$ cat src/rtl/updn_counter_ctrl.sv
// Command sequencer for the cascaded up/down counter: accepts a target value and
// steps the counter one count per cycle until it reaches it, then pulses done.
module updn_counter_ctrl #(
    parameter int W = 8
) (
    input  logic         clk,
    input  logic         reset,
    input  logic         cmd_valid,
    output logic         cmd_ready,
    input  logic [W-1:0] cmd_target,
    input  logic         cmd_mode,
    input  logic         cmd_abort,
    input  logic [W-1:0] q_in,
    output logic         eup,
    output logic         edn,
    output logic         busy,
    output logic         done,
    output logic         aborted
);

    typedef enum logic [2:0] {
        S_IDLE,
        S_EVAL,
        S_UP,
        S_DOWN,
        S_DONE
    } state_t;

    state_t         r_state;
    logic [W-1:0]   r_target;
    logic           r_mode;
    logic           r_aborted;

    logic           w_atTarget;
    logic [W-1:0]   w_distUp;
    logic [W-1:0]   w_distDown;
    logic           w_goUp;

    // Modular distances; a tie between them resolves toward counting up.
    assign w_atTarget = (q_in == r_target);
    assign w_distUp   = r_target - q_in;
    assign w_distDown = q_in - r_target;
    assign w_goUp     = r_mode ? (w_distUp <= w_distDown) : (q_in < r_target);

    always_ff @(posedge clk or posedge reset) begin
        if (reset) begin
            r_state   <= S_IDLE;
            r_target  <= '0;
            r_mode    <= 1'b0;
            r_aborted <= 1'b0;
        end else begin
            case (r_state)
                S_IDLE: begin
                    if (cmd_valid) begin
                        r_target  <= cmd_target;
                        r_mode    <= cmd_mode;
                        r_aborted <= 1'b0;
                        r_state   <= S_EVAL;
                    end
                end
                S_EVAL: begin
                    if (w_atTarget) begin
                        r_state <= S_DONE;
                    end else if (w_goUp) begin
                        r_state <= S_UP;
                    end else begin
                        r_state <= S_DOWN;
                    end
                end
                S_UP, S_DOWN: begin
                    if (cmd_abort) begin
                        r_aborted <= 1'b1;
                        r_state   <= S_DONE;
                    end else if (w_atTarget) begin
                        r_state <= S_DONE;
                    end
                end
                S_DONE: begin
                    r_state <= S_IDLE;
                end
                default: begin
                    r_state <= S_IDLE;
                end
            endcase
        end
    end

    // Enables stay combinational so an abort or an early arrival cuts them in the same cycle.
    assign eup       = (r_state == S_UP)   && !w_atTarget && !cmd_abort;
    assign edn       = (r_state == S_DOWN) && !w_atTarget && !cmd_abort;
    assign cmd_ready = (r_state == S_IDLE);
    assign busy      = (r_state != S_IDLE);
    assign done      = (r_state == S_DONE);
    assign aborted   = r_aborted;

endmodule
$ cat config.mk
export PLATFORM = asap7
export DESIGN_NAME = updn_counter_ctrl
export DESIGN_NICKNAME = d
export VERILOG_FILES = /design/src/rtl/updn_counter_ctrl.sv
export SDC_FILE = /design/constraint.sdc
export NUM_CORES = 1
export LEC_CHECK = 0
export CAP_MARGIN = 20
export CORE_MARGIN = 1
export CORE_UTILIZATION = 40
export CORNER = TC
export CTS_BUF_LIST = BUFx8_ASAP7_75t_R
export DETAILED_ROUTE_END_ITERATION = 12
export DONT_BUFFER_PORTS = 1
export PLACE_DENSITY = 0.64
export SYNTH_ARGS = -nofsm -noshare
export SYNTH_HDL_FRONTEND = slang
export SYNTH_SLANG_ARGS = --single-unit
$ cat constraint.sdc
# times in ps, capacitances in fF
create_clock -name clk -period 393 [get_ports clk]
set_input_delay 19.65 -clock clk [delete_from_list [all_inputs] [get_ports clk]]
set_output_delay 19.65 -clock clk [all_outputs]
set_load 1 [all_outputs]
Yosys cells after proc, flatten, opt, wreduce, memory -nomap -nowiden --
Cells that the tools add are included.
Storage, ports and cells: bits in registers 13, bits of input ports 21, logic and storage cells 39
Operators by class: $add $sub $neg 2, magnitude comparators 2, equal/unequal tests 8, mux-type cells 10, reductions and logical operators 13
Operators with widths (count):
- 8-bit subtractor | 2
- 3-bit 2-to-1 mux | 4
- 3-bit case mux with 3 select lines | 1
- 8-bit equality test | 1
- 8-bit <= comparator | 1
- 8-bit less-than comparator | 1
- 3-bit by 2-bit equality test with 1-bit output, second input constant | 2
- 1-bit logical AND | 4
- 1-bit 2-to-1 mux | 4
- 2-bit != test, second input constant | 2
- 2-bit AND reduction | 2
- 3-bit by 1-bit equality test with 1-bit output, second input constant | 1
- 3-bit equality test, second input constant | 1
- 3-bit zero test | 1
- 3-bit != test, second input constant | 1
- 3-bit AND reduction | 1
- 3-bit nonzero test | 1
- 1-bit zero test | 2
- 1-bit case mux with 2 select lines | 1
- 2-bit nonzero test | 1
- 2-bit OR reduction | 1

Longest topological paths before layout --
Gate-level depths: netlist (run 1).
depth in word-level cells 6, depth in mapped cells 8

Worst setup path after synthesis (run 1) --
No wires, ideal clock.
path type flip-flop to flip-flop, from register r_target[3], to register r_state[0], setup time 20.8 ps, arrival time 232.6 ps, required time 372.2 ps, setup slack 139.6 ps, cell stages (with the launch flop) 7, buffers on the path 1, clock period less this slack 253.4 ps, cells stage by stage DFFASRHQNx1 BUFx6f XOR2x1 AND4x2 AO21x2 OA21x2 OA222x2
Between the ends: cells in the longest elaborated chain, start to end 6, elaborated cells on any way between the ends 11
RTL lines:
- start: declaration | line 30 | logic [W-1:0] r_target;
- start signal: assignment | line 55 | r_target <= cmd_target;
- 8-bit subtractor (on tied branches) | line 41, 42
- 8-bit <= comparator | line 43 | assign w_goUp = r_mode ? (w_distUp <= w_distDown) : (q_in < r_target);
- 1-bit 2-to-1 mux | line 43
- 1-bit 2-to-1 mux | line 64 | end else if (w_goUp) begin
- 3-bit 2-to-1 mux | line 62 | if (w_atTarget) begin
- 3-bit case mux with 3 select lines | line 52 | case (r_state)
- end signal: assignment | line 63 | r_state <= S_DONE;
- end signal: assignment | line 65 | r_state <= S_UP;
- end signal: assignment | line 67 | r_state <= S_DOWN;
- end: declaration | line 29 | state_t r_state;
Parallel ways exist; a longest one is shown, timed or not. A chain may end at the register's enable or synchronous reset.

Final worst setup path (run 1) --
from register r_target[6], to output port eup
Between the ends: cells in the longest elaborated chain, start to end 4
RTL lines:
- 8-bit equality test | line 40 | assign w_atTarget = (q_in == r_target);
- 1-bit zero test | line 89 | assign eup = (r_state == S_UP) && !w_atTarget && !cmd_abort;
- 1-bit logical AND (2 in series) | line 89
- end: declaration | line 14 | output logic eup,
Every way passes these cells.

==> run metrics, run 1 <==
outcome=finished, final reports clean; CP Capture Type=output port; Post-DRT Antenna Nets=0; largest fanout on the critical path=7; first-pass GRT wire length=500 microns; Netlist Area Pre-Place=17.2 sq um; Die X=8.56 microns; Max clock buf depth=2; Peak Freq=3.47 GHz; leak pwr=0.0122 uW; die area=73.3 sq um; CP Class=flop to output port; largest net degree at the start of global routing=19; Synth Warn #=1; # port buffers=0; Fin. Hold Viols=0; clk slew on worst S/H paths=12 ps; cell taking the most area after synthesis=DFFASRHQNx1; wire per inst=1.54 microns; Synth Area per Inst=0.139 sq um; Initial Utilization=40.7%; clock sink count=13; io pins=27; Crit-path slowest cell=DFFASRHQNx1; hold buffers post-CTS=15; gpl congestion=0.487; GRT Resource Usage Total=5.28%; Post-CTS Resized=0; hold slack=0.997 ps; fin crit period=288 ps; CTS tree=done; setup TNS=0 ps; share of cells above drive strength 1=34.0%; register area share after synthesis=28.6%; DRC Markers=0; first-pass iteration count of the detailed router=2; chip height=8.56 microns; final clock skew=1.40 ps; Antenna Cells=0; final worst-path cycle share=73.3%; peak ir drop on the vdd network=2600 uV; Yosys top cell area share=28.6%; CTS Buf Count=3; core area=42.3 sq um; Commonest cells post-synth=NAND2x1 (16), DFFASRHQNx1 (13), BUFx6f (10), OA21x2 (10), XOR2x1 (8); final setup vio count=0; total number of vias=1,194; Initial DRC Count=28; HP Class=primary input to flop; Pins Over Slew Limit=0; RSZ-0062 raised after global routing=no; Pwr Density=15,900 mW/mm^2; Critical Path AT=268 ps; Clk Latency, worst-skew pair=43 ps; Synth Flop Type=DFFASRHQNx1; via-per-instance ratio=6.22; Post-CTS Setup Inserts=0; async set-reset flop share out of synthesis=100%; Root Buffer=BUFx8; Max-cap violations=0; total wire length=296 microns; Yosys reg bits=13; Core Util, Final=45.2%; Worst Setup Start Kind=flop; most numerous cell in the Yosys netlist=NAND2x1; vias in the first global route=1,117; Remaining Overflow, GRT=0; nets@finish=166; slew margin rel.=64.7%; crit-path cells=XOR2x1 > AND4x2 > AO21x2 > NOR2x1; largest cells by area after synthesis=DFFASRHQNx1 (29%), BUFx6f (8.5%), NAND2x1 (8.1%); CP max stage delay=92 ps; num rows=24; Area growth syn-to-layout=11.3%; worst path required time=373 ps; H-tree depth=1; Worst-Margin Slew=113 ps; hpwl dp=240 microns; cell count after synthesis=124; Netlist cell types=33
[per-stage QoR]
stage / cells / cell area, sq um / worst slack (ps) / power (uW)
final: 192 / 19.2 / 105 / 305
after global routing: 192 / 19.2 / 96.4 / 317
after CTS: 189 / 18.9 / 104 / 305
after detailed placement: 170 / 17.3 / 110 / 256
after global placement: 170 / 17.3 / 113 / 255
after floorplan: 136 / 17.7 / 140 / 274
[sequential cells by signal (all words and copies together) (netlist names)]
register / count
r_mode: 1
r_state: 3
aborted: 1
r_target: 8
[metal layers]
metal  global-route usage [%]  up-vias  share of wire, %  wire length [microns]
M5                       2.53        0               6.4                     19
M3                       10.0       77                48                    141
M7                          0        -                 0                      0
M6                          0        0                 0                      0
M4                       2.52       21                11                     32
M2                       10.8      657                34                    102
M1                          -      439                 -                      -
[logic make-up (layout without fill, tap and decap cells)]
logic type | after synthesis | count (layout) | synth area share [%]
and+or+nand+nor | 40 | 40 | 21.8
AOI/OAI and AO/OA | 36 | 36 | 24.7
buffers and inverters | 23 | 31 | 13.5
other | 1 | 13 | 0.254
DFF | 13 | 13 | 28.6
xor gates and xnor gates | 11 | 11 | 11.2
[area by class of cell]
cell class | count | area [sq um]
Fill cell | 214 | 23.2
Multi-Input combinational cell | 87 | 9.93
Sequential cell | 13 | 4.93
Tap cell | 48 | 1.40
Timing Repair Buffer | 18 | 1.31
Tie cell | 13 | 0.569
Clock buffer | 3 | 0.525
Inverter | 9 | 0.452
Clock inverter | 1 | 0.0437
[worst paths after layout]
kind,startpoint,to,slack [ps],depth (start not counted)
max,r_target[6]$_DFFE_PP0P_,eup,105,4
min,cmd_target[3],r_target[3]$_DFFE_PP0P_,1,2
max reg2reg,r_target[6]$_DFFE_PP0P_,r_state[0]$_DFFE_PP0P_,110,5
min reg2reg,aborted$_DFFE_PP0P_,aborted$_DFFE_PP0P_,74,2
max in group asynchronous,reset,r_state[0]$_DFFE_PP0P_,370,2
min in group asynchronous,reset,r_target[2]$_DFFE_PP0P_,2,2
[worst max-delay path, delay by kind of cell, from the launching register on]
kind / cells / cell delay, ps
simple gates: 2 / 61
compound gates: 1 / 34
flops: 1 / 92
xor+xnor: 1 / 37
[cells in the final DEF, fill, tap and decap left out]
| master | Yosys | final |
|---|---|---|
| BUFx2 | 0 | 18 |
| NAND2x1 | 16 | 16 |
| DFFASRHQNx1 | 13 | 13 |
| TIEHIx1 | 1 | 13 |
| OA21x2 | 10 | 10 |
| INVx1 | 7 | 8 |
| XOR2x1 | 8 | 8 |
| NOR2x1 | 7 | 7 |
| OAI22x1 | 5 | 5 |
| AO21x1 | 4 | 4 |
| OA211x2 | 4 | 4 |
| OR2x2 | 3 | 3 |
| AND4x2 | 3 | 3 |
| XNOR2x1 | 3 | 3 |
| AOI22x1 | 3 | 3 |
| AO32x1 | 3 | 3 |
| BUFx8 | 0 | 3 |
| OR3x1 | 2 | 2 |
| AND2x2 | 2 | 2 |
| OR5x1 | 2 | 2 |
| OAI21x1 | 2 | 2 |
| AND3x1 | 2 | 2 |
| INVx2 | 1 | 1 |
| INVx4 | 1 | 1 |
| NAND2x2 | 1 | 1 |
| AO21x2 | 1 | 1 |
| OR4x2 | 1 | 1 |
| AO22x1 | 1 | 1 |
| AO221x1 | 1 | 1 |
| AND4x1 | 1 | 1 |
| OA222x2 | 1 | 1 |
| AOI21x1 | 1 | 1 |
[report_power, final]
group / switching, uW / internal (uW)
sequential: 38.6 / 68.2
clock: 13.8 / 26.3
combinational: 70.1 / 88.5
total: 122 / 183
(Power assumes the default switching activity.)
==> run 2: changes to the inputs <==
==> constraint.sdc (replaced) <==
# times in ps, capacitances in fF
create_clock -name clk -period 290 [get_ports clk]
set_input_delay 14.5 -clock clk [delete_from_list [all_inputs] [get_ports clk]]
set_output_delay 14.5 -clock clk [all_outputs]
set_load 1 [all_outputs]
==> run metrics, run 2 (synthesized netlist as in run 1, its figures left out) <==
commonest non-fill, non-tap cell in the layout=BUFx2 (unchanged); total wire length=304 microns (was 296 microns); hpwl dp=240 microns (about the same); Post-CTS Resized=0 (unchanged); RSZ-0062 raised after global routing=no (unchanged); Die X=8.56 microns (unchanged); storage element area=4.93 sq um (unchanged); leading cell types in the layout, fill and taps excluded=BUFx2 (23), NAND2x1 (16), DFFASRHQNx1 (13), TIEHIx1 (13), OA21x2 (10) (was BUFx2 (18), NAND2x1 (16), DFFASRHQNx1 (13), TIEHIx1 (13), OA21x2 (10)); Regs by FF count=r_target x8, r_state x3 (unchanged); hold buffers post-CTS=23 (was 15); Clk Latency, worst-skew pair=43 ps (about the same); final worst-path cycle share=95.0%; DRC Markers=0 (unchanged); Multi-input gate area=9.93 sq um (unchanged); max reg flops=8 (unchanged); core area=42.3 sq um (unchanged); via-per-instance ratio=5.99 (was 6.22); Max clock buf depth=2 (unchanged); Post-DRT Antenna Nets=0 (unchanged); final setup vio count=0 (unchanged); Clock Power Share=12.3% (was 13.1%); Fin. Hold Viols=0 (unchanged); outcome=finished, final reports clean (unchanged); Initial Utilization=40.7% (unchanged); first-pass GRT wire length=520 microns (was 500 microns); H-tree depth=1 (unchanged); Internal=273 uW (was 183 uW); Gate power share=58.9% (was 51.9%); M3 wire len=139 microns (was 141 microns); Max-cap violations=0 (unchanged); total number of vias=1,215 (was 1,194); Post-CTS Setup Inserts=0 (unchanged); Pwr Density=22,200 mW/mm^2 (was 15,900 mW/mm^2); switch share=38.7% (was 40.1%); hold slack=3.29 ps (was 0.997 ps); CP Class=flop to output port (unchanged); share of cells above drive strength 1=38.7% (was 34.0%); largest net degree at the start of global routing=19 (unchanged); worst path required time=276 ps (was 373 ps); Antenna Cells=0 (unchanged); gpl congestion=0.487 (about the same); Remaining Overflow, GRT=0 (unchanged); Crit-path slowest cell=DFFASRHQNx1 (unchanged); # port buffers=0 (unchanged); CP max stage delay=86 ps (was 92 ps); clk slew on worst S/H paths=12 ps (about the same); Top delay family on crit path=flip-flops (unchanged); final clock skew=1.18 ps (was 1.40 ps); Root Buffer=BUFx8 (unchanged); fillcell total=232 (was 214); clock sink count=13 (unchanged); chip height=8.56 microns (unchanged); largest fanout on the critical path=7 (unchanged); Seq pwr share=28.7% (was 35.0%); HP Class=primary input to flop (unchanged); slew margin rel.=74.7% (was 64.7%); crit-path cells=XOR2x1 > AND4x2 > AO21x2 > NOR2x1 (unchanged); num rows=24 (unchanged); CP Capture Type=output port (unchanged); first-pass iteration count of the detailed router=4 (was 2); die area=73.3 sq um (unchanged); CTS tree=done (unchanged); Area growth syn-to-layout=16.4% (was 11.3%); Worst-Margin Slew=81.1 ps (was 113 ps); Critical Path AT=261 ps (was 268 ps); wire per inst=1.50 microns (was 1.54 microns); setup TNS=0 ps (unchanged); wire length on M4=30 microns (was 32 microns); GRT Resource Usage Total=5.52% (was 5.28%); fin crit period=275 ps; vias in the first global route=1,183 (was 1,117); Peak Freq=3.63 GHz; crit path buf inv count=0 (unchanged); io pins=27 (unchanged); Initial DRC Count=16 (was 28); Pwr Total=445 uW (was 305 uW); CTS Buf Count=3 (unchanged); Worst Setup Start Kind=flop (unchanged); DRT M2 WL=115 microns (was 102 microns); nets@finish=177 (was 166); reg-to-reg setup timing slack=16 ps (was 110 ps); Psw=172 uW (was 122 uW); peak ir drop on the vdd network=3210 uV (was 2600 uV); Core Util, Final=47.3% (was 45.2%); Pins Over Slew Limit=0 (unchanged); leak pwr=0.0132 uW (was 0.0122 uW); largest register by flop count=r_target (unchanged)
-- run 2: power by group through the flow --
stage / Sequential [uW] / Clock, uW / Combinational [uW]
after detailed placement: 129 / 0 / 233
after global routing: 131 / 57.7 / 276
final: 128 / 54.9 / 262
after global placement: 128 / 0 / 232
after CTS: 128 / 55.7 / 262
after floorplan: 111 / 0 / 259
-- run 2: worst register-to-register path, stage delays in order, from the launching register on --
cell,delay (ps)
DFFASRHQNx1,86
XOR2x1,36
AND4x2,45
AO21x2,34
OA21x2,26
OA222x2,31
-- run 2: through the flow --
step	setup WS (ps)	area [sq um]	instances
2_1_floorplan	36.6	17.7	136
3_3_place_gp	20.5	17.8	176
3_5_place_dp	16.4	17.8	176
4_1_cts	14.3	20.0	203
5_1_grt	6.43	20.0	203
6_report	14.6	20.0	203
-- run 2: area by class of cell --
class,count,area share [%]
tap,48,6.98
clock inverter,1,0.218
clock buffer,3,2.62
inverter,9,2.25
timing repair buffer,29,11.0
sequential,13,24.6
tie,13,2.84
multi-input combinational,87,49.5
-- run 2: worst paths after layout --
| kind | end | depth (start not counted) | start |
|---|---|---|---|
| setup / recovery | edn | 4 | r_target[5]$_DFFE_PP0P_ |
| hold / removal | r_state[0]$_DFFE_PP0P_ | 2 | cmd_valid |
| setup reg to reg | r_state[0]$_DFFE_PP0P_ | 5 | r_target[5]$_DFFE_PP0P_ |
| hold reg to reg | aborted$_DFFE_PP0P_ | 3 | aborted$_DFFE_PP0P_ |
| max in group asynchronous | r_state[0]$_DFFE_PP0P_ | 4 | reset |
| min in group asynchronous | r_target[2]$_DFFE_PP0P_ | 4 | reset |
-- run 2: layer usage --
layer  track usage (%)  up-vias  share of wire, %
M6                   0        0                 0
M1                   -      460                 -
M3                10.2       70                46
M4                2.25       23               9.9
M7                   0        -                 0
M2                12.0      662                38
M5                2.64        0               6.3
